## config.mk

```make
export PLATFORM = asap7
export DESIGN_NAME = sha256_msg_padder
export DESIGN_NICKNAME = d
export VERILOG_FILES = /design/src/rtl/sha256_msg_padder.sv
export SDC_FILE = /design/constraint.sdc
export NUM_CORES = 2
export LEC_CHECK = 0
export ABC_AREA = 1
export BUFFER_PORTS_ARGS = -buffer_cell BUFx4_ASAP7_75t_R
export CAP_MARGIN = 20
export CORE_MARGIN = 1.5
export CORE_UTILIZATION = 42
export CORNER = WC
export CTS_BUF_LIST = BUFx4_ASAP7_75t_R
export DETAILED_ROUTE_END_ITERATION = 6
export MAX_ROUTING_LAYER = M5
export PLACE_DENSITY = 0.71
export SYNTH_ARGS = -nofsm -noshare
export SYNTH_HDL_FRONTEND = slang
export SYNTH_SLANG_ARGS = --single-unit
```

## constraint.sdc

```tcl
# times in ps, capacitances in fF
create_clock -name clk -period 1548 [get_ports clk]
set_input_delay 232.2 -clock clk [delete_from_list [all_inputs] [get_ports clk]]
set_output_delay 232.2 -clock clk [all_outputs]
set_load 3 [all_outputs]
```

## src/rtl/sha256_msg_padder.sv

```systemverilog
// sha256_msg_padder
//   Collects a message delivered as a nibble stream and emits the message as
//   SHA-256 padded 512-bit blocks. The padding is the message bits, a single
//   '1' bit, zero fill, and then the 64-bit big-endian bit length. A message
//   is 1..MAX_NIB nibbles long, so each message produces one or two blocks.
//
//   Handshakes: both interfaces use valid/ready. A beat transfers on a rising
//   edge where valid and ready are both high. A producer holds valid and its
//   payload stable until the transfer happens. Ready may depend on state but
//   never on the valid of the same interface.
//
// Ports
//   clk        rising-edge clock
//   rst_n      asynchronous active-low reset
//   in_valid   in_nibble / in_last are valid
//   in_ready   padder can accept a nibble (COLLECT state only)
//   in_nibble  message nibble, first nibble is the most significant
//   in_last    marks the final nibble of the message
//   blk_valid  blk_data holds a padded block
//   blk_ready  consumer takes the block
//   blk_data   padded block, bit 511 is the first message bit
//   blk_last   high on the final block of the message
//   msg_bits   bit length of the current message, valid while blk_valid
//   ovf        one-cycle pulse after the MAX_NIB-th nibble arrives without in_last
//   dbg_state  current FSM state, for observation only

module sha256_msg_padder #(
  parameter int MAX_NIB = 128,
  parameter int CNT_W   = 8
) (
  input  logic         clk,
  input  logic         rst_n,
  input  logic         in_valid,
  output logic         in_ready,
  input  logic [3:0]   in_nibble,
  input  logic         in_last,
  output logic         blk_valid,
  input  logic         blk_ready,
  output logic [511:0] blk_data,
  output logic         blk_last,
  output logic [63:0]  msg_bits,
  output logic         ovf,
  output logic [1:0]   dbg_state
);

  localparam int LEN_W = CNT_W + 2;
  // The largest message that still leaves room for the '1' bit and the
  // 64-bit length in the same block: 4n + 65 <= 512 gives n <= 111.
  localparam int SINGLE_MAX = (4 * MAX_NIB - 65) / 4;

  typedef enum logic [1:0] {
    COLLECT = 2'd0,
    EMIT0   = 2'd1,
    EMIT1   = 2'd2
  } state_t;

  state_t             state, state_nxt;
  logic [511:0]       blk_buf, buf_nxt;
  logic [CNT_W-1:0]   count, count_nxt;
  logic [CNT_W-1:0]   n_cnt;
  logic [LEN_W-1:0]   len_q, len_nxt;
  logic               two_q, two_nxt;
  logic               ovf_q, ovf_nxt;
  logic               nib_xfer;
  logic               blk_xfer;
  logic               full_msg;

  assign in_ready  = (state == COLLECT);
  assign blk_valid = (state == EMIT0) || (state == EMIT1);
  assign nib_xfer  = in_valid && in_ready;
  assign blk_xfer  = blk_valid && blk_ready;
  assign n_cnt     = count + CNT_W'(1);
  assign full_msg  = (len_q == LEN_W'(4 * MAX_NIB));
  assign dbg_state = state;
  assign ovf       = ovf_q;

  assign blk_last = ((state == EMIT0) && !two_q) || (state == EMIT1);
  assign msg_bits = blk_valid ? 64'(len_q) : 64'd0;

  // The first block is the buffer, which already holds the marker and
  // (single-block case) the length. A message of exactly MAX_NIB nibbles
  // puts its '1' bit at the top of the second block.
  always_comb begin
    blk_data = '0;
    if (state == EMIT0) begin
      blk_data = blk_buf;
    end else if (state == EMIT1) begin
      blk_data = {full_msg, 447'd0, 64'(len_q)};
    end
  end

  always_comb begin
    state_nxt = state;
    buf_nxt   = blk_buf;
    count_nxt = count;
    len_nxt   = len_q;
    two_nxt   = two_q;
    ovf_nxt   = 1'b0;
    case (state)
      COLLECT: begin
        if (nib_xfer) begin
          buf_nxt[511 - 4 * int'(count) -: 4] = in_nibble;
          count_nxt = n_cnt;
          if (in_last || (count == CNT_W'(MAX_NIB - 1))) begin
            state_nxt = EMIT0;
            len_nxt   = {n_cnt, 2'b00};
            two_nxt   = (int'(n_cnt) > SINGLE_MAX);
            ovf_nxt   = !in_last;
            // The padding is placed in the buffer now so that the first
            // block can be shown directly from the register.
            if (int'(n_cnt) < MAX_NIB) begin
              buf_nxt[511 - 4 * int'(n_cnt) -: 4] = 4'h8;
            end
            if (int'(n_cnt) <= SINGLE_MAX) begin
              buf_nxt[63:0] = 64'({n_cnt, 2'b00});
            end
          end
        end
      end
      EMIT0: begin
        if (blk_xfer) begin
          if (two_q) begin
            state_nxt = EMIT1;
          end else begin
            state_nxt = COLLECT;
            buf_nxt   = '0;
            count_nxt = '0;
          end
        end
      end
      EMIT1: begin
        if (blk_xfer) begin
          state_nxt = COLLECT;
          buf_nxt   = '0;
          count_nxt = '0;
        end
      end
      default: begin
        state_nxt = COLLECT;
        buf_nxt   = '0;
        count_nxt = '0;
      end
    endcase
  end

  always_ff @(posedge clk or negedge rst_n) begin
    if (!rst_n) begin
      state   <= COLLECT;
      blk_buf <= '0;
      count   <= '0;
      len_q   <= '0;
      two_q   <= 1'b0;
      ovf_q   <= 1'b0;
    end else begin
      state   <= state_nxt;
      blk_buf <= buf_nxt;
      count   <= count_nxt;
      len_q   <= len_nxt;
      two_q   <= two_nxt;
      ovf_q   <= ovf_nxt;
    end
  end

endmodule

```

==> run_results.csv <==
group,metric,value,unit
worst_setup_path,start_kind,"register",
timing,hold_viol_final,0,
global_route,grt_max_degree,88,
worst_setup_path,required,1316,ps
die,rows,133,
run,maxCapViolations,0,
layout,final_cell_count_no_fill,5432,
clocking,cts_buffers,98,
global_route,grt.total_usage,0.1838,
detailed_routing,initialDrtViolationCount,1077,
clocking,cts_sinks,532,
clocking,clk_path_buf_depth,3,
power_and_ir_drop,leakagePower,7915,nW
die,core_area,1293,um^2
run_status,status,"finished, final reports clean",
layout,fill_cells,6834,
timing,holdWs,61.49,ps
power_and_ir_drop,power,0.0006542,W
detailed_routing,viasPerCell,8.122,
detailed_routing,finalWirelength,18530,um
die,fp.dieW,39.03,um
timing,max_slew.worst_pin.slew,296.4,ps
timing,setup_tns,0,ps
detailed_routing,drt-pass1-iter-count,5,
layout,antennaDiodeCount,0,
timing,finalCritPeriodShare,0.7530,
timing,finalSetupViolations,0,
timing,slew_headroom,0.07361,
timing,rsz0062_at_grt,"false",
logic_synthesis,synth_warnings,1,
logic_synthesis,syn_area,545.3,um^2
layout,nets,5043,
timing,clock.fmax,857.9,MHz
clocking,clkTransAtPathRegs,28,ps
clocking,htree_levels,3,
layout,final_layout_size_suffix_gt1_frac,0.1787,
place,dpl.cell_count,5265,
die,io_pins,591,
worst_setup_path,endpoint_kind,"primary output",
die,die_y,39.03,um
power_and_ir_drop,vdd_drop_max,0.0005471,V
detailed_routing,ant_nets,0,
place,gp_congestion,0.6966,
worst_setup_path,critPathMaxFanout,53,
layout,final_core_util,0.4877,
worst_setup_path,reg2reg_to,"blk_buf[400]",
clocking,post-cts-setup-buffers,0,
layout,syn_to_final_growth,15.68,%
logic_synthesis,ys_async_sr_fraction,1.000,
global_route,grt-ovfl-total,0,
logic_synthesis,synth_seq_cells,532,
worst_setup_path,cp.arrival,933,ps
logic_synthesis,synthFlopType,"DFFASRHQNx1",
timing,period_minus_slack,1166,ps
power_and_ir_drop,p_per_area,1037,nW/um^2
global_route,grt_pass1_wl,25980,um
clocking,hold_buffers,0,
clocking,cts_resized,0,
logic_synthesis,synth_cells,4121,
clocking,cts-root-buf,"BUFx4",
detailed_routing,drc,0,
logic_synthesis,yosysSeqAreaShare,0.3698,
clocking,clk_latency,174,ps
logic_synthesis,syn_area_per_cell,0.1323,um^2
timing,fin_skew,15.43,ps
min_path,hp-class,"input port to async pin",
timing,drv_slew,0,
detailed_routing,vias,44117,
place,dp_hpwl,13410,um
worst_setup_path,r2r_cells,12,
die,dieArea,1524,um^2
die,initial_core_util,0.4216,
logic_synthesis,synthDistinctLibCells,36,
global_route,grt_pass1_vias,38178,
worst_setup_path,worstSetupPathType,"register to primary output",
detailed_routing,wire_per_inst,3.411,um
worst_setup_path,reg2reg_slack,446,ps
clocking,cts_tree,"built",
worst_setup_path,r2r_start,"dbg_state[0]",
place,io_buffers,534,
==> area by class of cell <==
type	instances	area, um^2	share of cell area
tie	588	25.72	0.04077
sequential	532	201.7	0.3197
tap	333	9.710	0.01539
timing repair buffer	609	62.78	0.09952
clock buffer	145	14.80	0.02346
clock inverter	20	1.225	0.001941
inverter	251	11.55	0.01831
multi-input combinational	2954	303.4	0.4809
==> flip-flops by register name, indices dropped and copies added, names as in the netlist <==
| register | flops |
|---|---|
| two_q | 1 |
| count | 8 |
| blk_buf | 512 |
| len_q | 8 |
| ovf | 1 |
| dbg_state | 2 |
==> worst max-delay path: stages, from the launching register on <==
cell	delay [ps]
DFFASRHQNx1	165
INVx2	34
NOR2x1	69
INVx4	114
BUFx6f	89
BUFx5	114
NOR2x1	42
BUFx4	55
==> layer usage <==
layer  GRT usage  vias up  wire, um
M4       0.06319      621      2865
M2        0.3170    24543      6146
M7             -        -         0
M3        0.2757     4079      8722
M5       0.03820        0       797
M1             -    14874         -
M6             -        0         0
==> synthesized netlist by cell type, types with 11 or more instances <==
cell | n | area share
AND2x2 | 51 | 0.0082
AND3x1 | 244 | 0.039
AO21x1 | 227 | 0.036
AO22x1 | 11 | 0.0026
AOI21x1 | 419 | 0.090
AOI22x1 | 106 | 0.028
BUFx2 | 357 | 0.048
BUFx3 | 17 | 0.0027
DFFASRHQNx1 | 532 | 0.37
INVx1 | 239 | 0.019
INVx2 | 11 | 0.0012
NAND2x1 | 516 | 0.083
NAND2x2 | 16 | 0.0043
NAND3x1 | 81 | 0.024
NOR2x1 | 647 | 0.10
NOR3x1 | 20 | 0.0059
OA21x2 | 26 | 0.0049
OAI21x1 | 533 | 0.11
OR3x1 | 16 | 0.0026
==> where the power goes <==
part	internal, W	leakage, nW	switching (W)
Clock	0.000132	255	0.000125
Sequential	0.000193	963	0.0000112
Combinational	0.0000416	6700	0.000143
Total	0.000367	7910	0.000279
==> metrics by stage <==
stage | worst slack (ps) | instance area (um^2)
after floorplan | 912.3 | 570.9
after global placement | 527.7 | 614.1
after detailed placement | 522.2 | 614.1
after CTS | 394.3 | 630.1
after global routing | 340.8 | 630.8
final | 382.4 | 630.8
==> layout by cell type, fill, tap and decap left out, drive strengths merged <==
master       n
AOI21      419
NOR2       656
OR2          6
AO21       227
OA21        26
TIEHI      532
AND2        51
DFFASRHQN  532
TIELO       56
OR3         16
OR4          2
AO32         2
BUF        754
OAI22        3
INV        271
XOR2         2
AND4         8
OAI21      533
NAND3       82
AOI22      106
AND3       245
AO22        11
AOI211       6
NAND2      532
NOR3        20
XNOR2        1
==> how the worst max path moves through the flow <==
stage | startpoint | endpoint | slack (ps)
6_report | dbg_state[1] | blk_data[160] | 382
5_1_grt | dbg_state[1] | blk_data[405] | 341
4_1_cts | dbg_state[1] | blk_data[500] | 394
3_5_place_dp | dbg_state[0] | blk_buf[144] | 522
3_3_place_gp | dbg_state[0] | blk_buf[401] | 528
2_1_floorplan | dbg_state[1] | blk_data[420] | 912
==> logic make-up after synthesis <==
| kind of cell | after synthesis | share of synthesized area |
|---|---|---|
| and+or+nand+nor | 1618 | 0.2764 |
| other | 2 | 0.0001604 |
| buffers and inverters | 633 | 0.07366 |
| DFF | 532 | 0.3698 |
| xor gates and xnor gates | 3 | 0.0008823 |
| AOI/OAI and AO/OA | 1333 | 0.2791 |
No activity file was read; power rests on OpenSTA's default activity.
